**src/rtl/adder_pkg.sv**
```systemverilog
// Shared constants, operand packet layout and scheduler state encoding for the
// byte-sum adder and its round-robin front end.
package adder_pkg;

  localparam int INS_W  = 65;
  localparam int SUM_W  = 10;
  localparam int BYTE_W = 8;

  localparam int S1_X_LSB = 0;
  localparam int S1_Y_LSB = 8;
  localparam int S1_Z_LSB = 16;
  localparam int S1_W_LSB = 24;
  localparam int CIN_BIT  = 32;
  localparam int S2_X_LSB = 33;
  localparam int S2_Y_LSB = 41;
  localparam int S2_Z_LSB = 49;
  localparam int S2_W_LSB = 57;

  typedef struct packed {
    logic [BYTE_W-1:0] w;
    logic [BYTE_W-1:0] z;
    logic [BYTE_W-1:0] y;
    logic [BYTE_W-1:0] x;
  } rec_t;

  // Field order matches the bit offsets above: s1 in the low word, s2 on top.
  typedef struct packed {
    rec_t s2;
    logic cin;
    rec_t s1;
  } ins_t;

  typedef enum logic [1:0] {
    ST_IDLE = 2'd0,
    ST_CALC = 2'd1,
    ST_WAIT = 2'd2,
    ST_RESP = 2'd3
  } sched_state_t;

endpackage

```
**src/rtl/adder_sched_rr_arbiter.sv**
```systemverilog
// Round-robin arbiter: lowest-index valid request at or above ptr, wrapping at N.
module rr_arbiter #(
  parameter int N  = 4,
  parameter int IW = $clog2(N)
) (
  input  logic [N-1:0]  req,
  input  logic [IW-1:0] ptr,
  input  logic          en,
  output logic [N-1:0]  grant,
  output logic [IW-1:0] grant_idx,
  output logic          any
);

  localparam int SW = IW + 1;

  always_comb begin
    logic [SW-1:0] pos;
    logic [IW-1:0] idx;
    grant     = '0;
    grant_idx = '0;
    any       = 1'b0;
    pos       = '0;
    idx       = '0;
    for (int k = 0; k < N; k++) begin
      pos = {1'b0, ptr} + SW'(k);
      if (pos >= SW'(N)) pos = pos - SW'(N);
      idx = pos[IW-1:0];
      if (en && !any && req[idx]) begin
        any        = 1'b1;
        grant[idx] = 1'b1;
        grant_idx  = idx;
      end
    end
  end

endmodule

```
**src/rtl/adder_sched.sv**
```systemverilog
// Shares one registered byte-sum adder between NREQ requesters; each accepted
// packet is answered three cycles later on a tagged valid/ready response port.
module adder_sched
  import adder_pkg::*;
#(
  parameter int NREQ  = 4,
  parameter int ID_W  = $clog2(NREQ),
  parameter int CNT_W = 16
) (
  input  logic                    clk,
  input  logic                    rst,
  input  logic [NREQ-1:0]         req_valid,
  input  logic [NREQ*INS_W-1:0]   req_ins,
  output logic [NREQ-1:0]         req_ready,
  output logic [INS_W-1:0]        add_ins,
  input  logic [SUM_W-1:0]        add_sm_r,
  input  logic                    add_sm_zero_r,
  output logic                    rsp_valid,
  output logic [ID_W-1:0]         rsp_id,
  output logic [SUM_W-1:0]        rsp_sum,
  output logic                    rsp_zero,
  input  logic                    rsp_ready,
  output logic                    busy,
  output logic [CNT_W-1:0]        op_cnt
);

  localparam logic [1:0] IDLE = 2'(ST_IDLE);
  localparam logic [1:0] CALC = 2'(ST_CALC);
  localparam logic [1:0] WAIT = 2'(ST_WAIT);
  localparam logic [1:0] RESP = 2'(ST_RESP);

  logic [1:0]       state;
  logic [ID_W-1:0]  ptr;
  logic [ID_W-1:0]  id_q;
  logic [ID_W-1:0]  gnt_idx;
  logic [ID_W-1:0]  ptr_nxt;
  logic             gnt_any;
  logic             arb_en;
  logic [INS_W-1:0] sel_ins;

  // Grants only happen when the response slot is free or being freed this cycle.
  assign arb_en = !rst && ((state == IDLE) || ((state == RESP) && rsp_ready));

  rr_arbiter #(
    .N  (NREQ),
    .IW (ID_W)
  ) u_arb (
    .req       (req_valid),
    .ptr       (ptr),
    .en        (arb_en),
    .grant     (req_ready),
    .grant_idx (gnt_idx),
    .any       (gnt_any)
  );

  always_comb begin
    sel_ins = '0;
    for (int k = 0; k < NREQ; k++) begin
      if (gnt_idx == ID_W'(k)) sel_ins = req_ins[k*INS_W +: INS_W];
    end
  end

  assign ptr_nxt = (gnt_idx == ID_W'(NREQ - 1)) ? '0 : gnt_idx + ID_W'(1);
  assign busy    = (state != IDLE);

  always_ff @(posedge clk) begin
    if (rst) begin
      state     <= IDLE;
      ptr       <= '0;
      id_q      <= '0;
      add_ins   <= '0;
      rsp_valid <= 1'b0;
      rsp_id    <= '0;
      rsp_sum   <= '0;
      rsp_zero  <= 1'b0;
      op_cnt    <= '0;
    end else begin
      // gnt_any is only ever set in IDLE or in RESP while the response retires.
      if (gnt_any) begin
        add_ins <= sel_ins;
        id_q    <= gnt_idx;
        ptr     <= ptr_nxt;
      end
      case (state)
        IDLE: if (gnt_any) state <= CALC;
        CALC: state <= WAIT;
        WAIT: begin
          rsp_sum   <= add_sm_r;
          rsp_zero  <= add_sm_zero_r;
          rsp_id    <= id_q;
          rsp_valid <= 1'b1;
          state     <= RESP;
        end
        RESP: begin
          if (rsp_ready) begin
            rsp_valid <= 1'b0;
            op_cnt    <= op_cnt + CNT_W'(1);
            state     <= gnt_any ? CALC : IDLE;
          end
        end
        default: state <= IDLE;
      endcase
    end
  end

endmodule

```
**config.mk**
```make
export PLATFORM = ihp-sg13g2
export DESIGN_NAME = adder_sched
export DESIGN_NICKNAME = d
export VERILOG_FILES = /design/src/rtl/adder_pkg.sv /design/src/rtl/adder_sched_rr_arbiter.sv /design/src/rtl/adder_sched.sv
export SDC_FILE = /design/constraint.sdc
export NUM_CORES = 1
export LEC_CHECK = 0
export BUFFER_PORTS_ARGS = -buffer_cell sg13g2_buf_4
export CORE_ASPECT_RATIO = 1.1
export CORE_MARGIN = 35
export CORE_UTILIZATION = 53
export CTS_CLUSTER_SIZE = 8
export DETAILED_ROUTE_END_ITERATION = 10
export GPL_TIMING_DRIVEN = 1
export PLACE_DENSITY = 0.95
export SLEW_MARGIN = 0
export SYNTH_ARGS = -nofsm -noshare
export SYNTH_HDL_FRONTEND = slang
export SYNTH_SLANG_ARGS = --single-unit
```
**constraint.sdc**
```tcl
create_clock -name clk -period 2.15 [get_ports clk]
set_input_delay 0.215 -clock clk [delete_from_list [all_inputs] [get_ports clk]]
set_output_delay 0.215 -clock clk [all_outputs]
set_load 0.01 [all_outputs]
```
==> metrics.txt, run 1 <==
Syn Area/Cell 15.1 um2; CTS Buf Count 17; sequential power share 48.6%; Via density 6.73; tap cell count 0; power per cell area 298 mW/mm2; post-synthesis simple-gate area fraction 20.0%; YS warnings 1; die area 0.0497 mm2; vias in the first global route 8730; Post-Route WL 53.4 mm; Die Width 216 um; GP Congestion 0.631; hold path cells 3; cell taking the most area after synthesis dfrbpq_1; Area Growth Syn to Fin 55.8%; first-pass GRT wire length 73.8 mm; DRT Pass-1 Iters 5; post-synthesis sequential element count 101; Register Area 0.00495 mm2; floorplan core area 0.0225 mm2; max-fanout violation count 1; Post-DRT Antenna Nets 0; XOR/XNOR share of the synthesized area 1.87%; Clock Tree Buf Depth 2; CP Launch Type flop; area of the multi-input gates 0.00589 mm2; via count 9146; hold crit path type in -> reg; Max Freq 510 MHz; RSZ-0062 raised after global routing no; R2R depth 8; initial antenna violation count 0; number of placed I/O pins 378; Root Driver buf_8; most frequent cells in the layout buf_4 (381), a221oi_1 (199), buf_1 (130); row cnt 41; worst-margin pin slew 546 ps; n_diodes 0; Mapped Area 0.0124 mm2; GRT Overall Usage 13.8%; CTS clk-pin slew, worst paths 30 ps; largest family of logic cells by synthesized area compound AO/OA/AOI/OAI gates; Wirelength per Cell 39.3 um; maximum vdd ir drop 6.40 mV; Net Switching 1300 uW; worst rel slew slack 78.2%; status finished, violations left; die height 230 um; P_int 4450 uW; critical path capture point type flop; final net count 1629; total gr overflow 0; initial core utilization 55.0%; share of layout cells above drive strength 1 29.9%; DP Wirelength 43.6 mm; post-layout minimum cycle time 1960 ps; clk sinks 101; Total Neg Setup Slack 0 ps; Lkg Pwr 0.394 uW; peak fanout along the critical path 7; Max-cap violations 0; Hold-fix buffers, CTS 0; fillers 754; Critical Path AT 2080 ps; Yosys cell types 29; register area share after synthesis 39.9%; Power Total 5750 uW; endpoints failing hold 0; Synth area leaders dfrbpq_1 (40%), a221oi_1 (23%), nand2_1 (5.9%); Post-CTS Setup Repair Bufs 0; clock latency at the later pin of the worst-skew pair 310 ps; Clock Skew 13.8 ps; WS Path Type reg -> reg; clock share of power 30.5%; Iter 0 DRT Violations 1091; largest net degree at the start of global routing 17; IO Port Bufs 377; Gate power share 20.9%; Slew Limit Fails 0; Switching Share 22.6%; failing checks max-fanout violations; compound-cell area share of the yosys netlist 25.6%; commonest non-fill, non-tap cell in the layout buf_4; Synth top area share 39.9%; CTS H-tree lvls 4; Final Cycle Share 91.2%; # DRC 0; fraction of synthesized area in multiplexers 0%; CTS tree built; endpoints failing setup 0; post-cts sizing count 0; Syn Inst Count 823; critical path data required time 2270 ps
## layer usage
metal / global-route usage [%] / up-vias / routed length (um)
Metal4: 1.53 / 14 / 4670
Metal1: - / 4101 / -
Metal3: 20.2 / 666 / 22700
Metal2: 35.3 / 4365 / 26000
Metal5: 0 / - / 86
## state kept, by name, summed over array words and instances, names as in the netlist
signal / count
rsp_sum: 10
id_q: 2
add_ins: 65
state: 2
rsp_valid: 1
rsp_zero: 1
rsp_id: 2
op_cnt: 16
ptr: 2
## synthesized netlist by cell type (all sizes together)
library cell  instances
nand3b                2
nor4                  1
a221oi              199
a21o                  4
o21ai                 4
and4                  2
a22oi                 2
nor2b                 2
and2                  3
nand2               101
nand3                69
or2                   2
a21oi                20
inv                  74
nor2                 27
nand2b               72
nand4                 6
xnor2                 5
nor3                  7
tiehi                 1
buf                 108
dfrbpq              101
xor2                 11
## area by class of cell
cell class | count | share of cell area (%)
repair buffers | 517 | 33.8
multi-input cells | 539 | 30.5
flip-flops and latches | 101 | 25.6
clock buffers | 17 | 3.88
tie cells | 101 | 3.79
inverters | 74 | 2.09
clock inverters | 11 | 0.310
## worst max-delay path: stages, from the launching register on
cell and delay, ps:
dfrbpq_1 240, nand3_1 260, a21o_1 220, nor4_2 160
buf_2 160, buf_1 180, buf_1 150, nand3_1 130
a221oi_1 270
## logic make-up after synthesis
family | count (synthesis)
XOR/XNOR | 16
other | 1
flip-flops | 101
buffers and inverters | 182
AND/OR/NAND/NOR | 294
AO/OA/AOI/OAI | 229
## path summary, 6_finish.rpt
path | from | endpoint | slack [ps]
worst max-delay path | state[0] | add_ins[58] | 190
worst min-delay path | add_sm_r[3] | rsp_sum[3] | 80
worst max register to register | state[0] | add_ins[58] | 190
worst min register to register | add_ins[6] | add_ins[6] | 310
## power by group through the flow
stage               clock, uW  combinational [uW]  sequential, uW
floorplan                   0                 519            2820
global placement            0                1120            2810
detailed placement          0                1160            2810
CTS                      1760                1180            2790
global route             1820                1290            2800
finish                   1750                1200            2790
## stage by stage
stage               setup slack (ps)  instances  utilization [%]  hold WS [ps]  area (um2)
floorplan                        874        923                -           274       13100
global placement                 464       1332             82.1           288       18500
detailed placement               368       1332             82.1           294       18500
CTS                              243       1360             85.7          56.0       19300
global route                     145       1360             85.7          44.7       19300
finish                           190       1360             85.7          81.9       19300
Note: power is estimated with default switching activity, not from simulation.
==> inputs of run 2 (changes only) <==
--- a/config.mk
+++ b/config.mk
@@ -12,7 +12,7 @@
 export CTS_CLUSTER_SIZE = 8
 export DETAILED_ROUTE_END_ITERATION = 10
 export GPL_TIMING_DRIVEN = 1
-export PLACE_DENSITY = 0.95
+export PLACE_DENSITY = 0.89
 export SLEW_MARGIN = 0
 export SYNTH_ARGS = -nofsm -noshare
 export SYNTH_HDL_FRONTEND = slang
==> metrics.txt, run 2 (synthesized netlist as in run 1, its figures left out) <==
failing checks max-fanout violations; Post-Place Worst Slack 409 ps; endpoints failing setup 0; max-fanout violation count 1; worst-margin pin slew 342 ps; Clock Skew 5.84 ps; Metal2 Wirelength 24.8 mm; peak fanout along the critical path 8; critical path capture point type primary output; CTS clk-pin slew, worst paths 30 ps; Post-DRT Antenna Nets 0; Post-CTS Setup Repair Bufs 0; routed wire length on Metal3 21.8 mm; RSZ-0062 raised after global routing no; maximum vdd ir drop 6.24 mV; worst rel slew slack 86.4%; CP Launch Type flop; hold crit path type in -> reg; initial core utilization 55.0%; Total Neg Setup Slack 0 ps; tap cell count 0; first-pass GRT wire length 69.0 mm; Crit path largest cell delay 230 ps; share of layout cells above drive strength 1 29.8%; post-layout minimum cycle time 1960 ps; largest registers add_ins x65, op_cnt x16, rsp_sum x10; floorplan core area 0.0225 mm2; Max-cap violations 0; DP Wirelength 41.5 mm; GRT Overall Usage 13.0%; CTS H-tree lvls 4; commonest non-fill, non-tap cell in the layout buf_4; setup ws final 193 ps; power per cell area 296 mW/mm2; post-cts sizing count 0; IO Port Bufs 377; clk sinks 101; initial antenna violation count 0; clock latency at the later pin of the worst-skew pair 300 ps; GP Congestion 0.632; Clock Tree Buf Depth 2; Hold-fix buffers, CTS 0; CP bufs+invs 3; WS Path Type reg -> out; Post-Route WL 50.1 mm; Die Width 216 um; DRT Pass-1 Iters 5; # DRC 0; CTS Buf Count 17; most frequent cells in the layout buf_4 (378), a221oi_1 (199), buf_1 (130); Wirelength per Cell 36.9 um; n_diodes 0; endpoints failing hold 0; Via density 6.36; Top delay family on crit path simple AND/OR/NAND/NOR gates; Lkg Pwr 0.382 uW; largest net degree at the start of global routing 17; Root Driver buf_8; number of placed I/O pins 378; critical-path cell list nand3_1 -> a21o_1 -> nor4_2 -> buf_1 -> buf_1 -> and2_1 -> buf_4; Area Growth Syn to Fin 55.7%; status finished, violations left; Final Cycle Share 91.0%; die area 0.0497 mm2; Metal4 routed WL 3.34 mm; Reg with most FFs add_ins; slowest CP cell dfrbpq_1; critical path data required time 1930 ps; vias in the first global route 8342; Top cell by count, worst path buf_1; final net count 1627; die height 230 um; total gr overflow 0; Max Freq 511 MHz; Slew Limit Fails 0; CTS tree built; Critical Path AT 1740 ps; row cnt 41; Largest register FFs 65; via count 8633; Iter 0 DRT Violations 918
-- run 2: cell types whose count changed in the layout (fill, tap and decap cells not counted) --
cell   before  now
buf_8       1    2
buf_4     381  378
-- run 2: path summary, 6_finish.rpt --
kind	from	to	slack, ps	cells after the start
worst max-delay path	state[0]	req_ready[3]	190	7
worst min-delay path	add_sm_r[3]	rsp_sum[3]	80	3
worst max register to register	ptr[1]	add_ins[60]	290	9
worst min register to register	rsp_sum[8]	rsp_sum[8]	300	2
-- run 2: area by class of cell --
cell class / count / area [um2]
fillers: 819 / 3240
tie cells: 101 / 733
repair buffers: 515 / 6510
multi-input cells: 539 / 5890
flip-flops and latches: 101 / 4950
inverters: 74 / 403
clock buffers: 17 / 749
clock inverters: 11 / 59.9
-- run 2: layer usage --
layer | up-vias | global-route usage, % | share of wire, %
Metal3 | 478 | 19.7 | 44
Metal5 | - | 0 | 0.31
Metal4 | 16 | 1.03 | 6.7
Metal1 | 4100 | - | -
Metal2 | 4039 | 32.6 | 50
-- run 2: report_power, final --
part | internal [uW] | switching [uW] | total (uW)
sequential | 2730 | 60.5 | 2790
clock | 1130 | 606 | 1740
combinational | 587 | 590 | 1180
total | 4450 | 1260 | 5700
-- run 2: stage by stage --
stage / hold WS (ps) / util [%] / power, uW / std cells / area, um2
CTS: 62.6 / 85.6 / 5700 / 1358 / 19300
global route: 70.1 / 85.6 / 5880 / 1358 / 19300
detailed placement: 293 / 82.0 / 3960 / 1330 / 18500
floorplan: 274 / - / 3340 / 923 / 13100
global placement: 289 / 82.0 / 3930 / 1330 / 18500
finish: 85.0 / 85.6 / 5700 / 1358 / 19300
-- run 2: worst reg2reg max path, stage delays in order (launching register included) --
cell and delay [ps]:
dfrbpq_1 220, buf_1 170, buf_1 180, a21o_1 170
buf_1 190, buf_1 220, a221oi_1 140, nand2b_1 120
a221oi_1 170, a221oi_1 130
==> inputs of run 3 (changes only) <==
--- a/config.mk
+++ b/config.mk
@@ -11,7 +11,7 @@
 export CORE_UTILIZATION = 53
 export CTS_CLUSTER_SIZE = 8
 export DETAILED_ROUTE_END_ITERATION = 10
-export GPL_TIMING_DRIVEN = 1
+export GPL_TIMING_DRIVEN = 0
 export PLACE_DENSITY = 0.89
 export SLEW_MARGIN = 0
 export SYNTH_ARGS = -nofsm -noshare
==> metrics.txt, run 3 (synthesized netlist as in run 1, its figures left out) <==
Root Driver buf_8; endpoints failing hold 0; slowest CP cell a221oi_1; Total Neg Setup Slack 0 ps; Area Growth Syn to Fin 61.7%; Switching Share 22.6%; vias in the first global route 8904; post-layout minimum cycle time 2020 ps; critical path data required time 1930 ps; fin area 0.0200 mm2; most frequent cells in the layout buf_4 (394), a221oi_1 (199), buf_1 (136); Post-CTS Setup Repair Bufs 0; Net Switching 1320 uW; DP Wirelength 44.6 mm; CTS clk-pin slew, worst paths 30 ps; peak fanout along the critical path 8; fillers 736; final net count 1687; status finished, violations left; Register Area 0.00495 mm2; Max Freq 495 MHz; worst rel slew slack 89.9%; via count 9178; largest registers add_ins x65, op_cnt x16, rsp_sum x10; Post-Route WL 54.8 mm; CTS Buf Count 17; GRT Overall Usage 14.3%; Area after DPL 0.0192 mm2; largest net degree at the start of global routing 17; Power Total 5840 uW; maximum vdd ir drop 6.64 mV; # DRC 0; Top delay family on crit path buffers and inverters; routed wire length on Metal3 24.0 mm; WP depth 12; Worst Hold Path EP rsp_sum[5]; share of layout cells above drive strength 1 32.4%; hold crit path type in -> reg; Slew Limit Fails 0; tap cell count 0; Metal4 routed WL 4.73 mm; sequential power share 47.8%; worst r2r src ptr[1]; Largest register FFs 65; n_diodes 0; endpoints failing setup 0; number of placed I/O pins 378; placed cells 1390; Critical Path AT 1810 ps; failing checks max-fanout violations; P_int 4520 uW; commonest non-fill, non-tap cell in the layout buf_4; CP Launch Type flop; initial antenna violation count 0; CP bufs+invs 8; floorplan core area 0.0225 mm2; Clock Tree Buf Depth 2; hold path start add_sm_r[5]; RSZ-0062 raised after global routing no; reg2reg setup slack 290 ps; Gate power share 22.2%; area of the multi-input gates 0.00589 mm2; worst-margin pin slew 253 ps; clk sinks 101; R2R depth 13; Lkg Pwr 0.355 uW; max-fanout violation count 1; critical-path cell list buf_4 -> buf_4 -> buf_2 -> nand2_1 -> a221oi_1 -> nor2_2 -> buf_4 -> buf_2 -> buf_2 -> buf_2 -> and2_1 -> buf_4; clock latency at the later pin of the worst-skew pair 300 ps; Crit path largest cell delay 180 ps; row cnt 41; initial core utilization 55.0%; die height 230 um; CTS H-tree lvls 4; DRT Pass-1 Iters 7; critical path capture point type primary output; first-pass GRT wire length 76.2 mm; CTS tree built; Clock Skew 17.7 ps; Post-DRT Antenna Nets 0; hold path cells 3; Metal2 Wirelength 26.0 mm; Via density 6.47; IO Port Bufs 373; total gr overflow 0; GP Congestion 0.634; die area 0.0497 mm2; WS Path Type reg -> out; Max-cap violations 0; Die Width 216 um; Wirelength per Cell 38.6 um; Final Cycle Share 94.0%; Iter 0 DRT Violations 917; power per cell area 291 mW/mm2; clock share of power 30.0%; final cell count without fillers 1418; capturing point of the worst reg2reg path add_ins[64]; Reg with most FFs add_ins
## run 3: changes by cell type in the layout (fill, tap and decap cells not counted)
cell,change
buf_4,+16
buf_8,+1
buf_2,+34
buf_1,+6
buf_16,+3
## run 3: worst max-delay path by stage
stage / start / to / slack (ps)
2_1_floorplan: rsp_ready / add_ins[34] / 870
3_3_place_gp: req_valid[2] / req_ready[3] / 650
3_5_place_dp: rsp_ready / req_ready[3] / 120
4_1_cts: ptr[1] / req_ready[3] / 20
5_1_grt: state[1] / req_ready[3] / 20
6_report: ptr[1] / req_ready[3] / 130
## run 3: timing repair
item                                    in CTS  in global routing
endpoints found under the setup margin       1                  1
gates resized for setup                      3                  3
hold buffers                                 0                  0
## run 3: tightest hold or removal path: cells and delay by family
kind	cells	cell delay, ps
AOI/OAI and AO/OA	1	50
and+or+nand+nor	1	30
buffers and inverters	1	60
## run 3: power by group through the flow
stage	combinational [uW]	sequential, uW	clock [uW]
2_1_floorplan	519	2820	0
3_3_place_gp	1160	2800	0
3_5_place_dp	1260	2810	0
4_1_cts	1280	2790	1750
5_1_grt	1390	2800	1810
6_report	1300	2790	1750
## run 3: layout make-up
type / count / share of cell area [%]
inverters: 74 / 2.01
clock buffers: 17 / 3.74
tie cells: 101 / 3.66
multi-input cells: 539 / 29.4
plain buffers: 108 / 5.69
clock inverters: 11 / 0.299
flip-flops and latches: 101 / 24.7
repair buffers: 467 / 30.5
## run 3: layer usage
layer	vias up	part of all wire, %	track usage, %
Metal5	-	0.21	0
Metal3	646	44	21.9
Metal2	4305	47	35.8
Metal4	12	8.6	1.06
Metal1	4215	-	-
## run 3: per-stage QoR
step / setup WS [ps] / hold slack, ps / util [%]
6_report: 129 / 89.2 / 88.9
5_1_grt: 24.6 / 67.3 / 88.9
3_5_place_dp: 115 / 294 / 85.3
3_3_place_gp: 654 / 289 / 82.2
4_1_cts: 21.6 / 67.9 / 88.9
2_1_floorplan: 874 / 274 / -
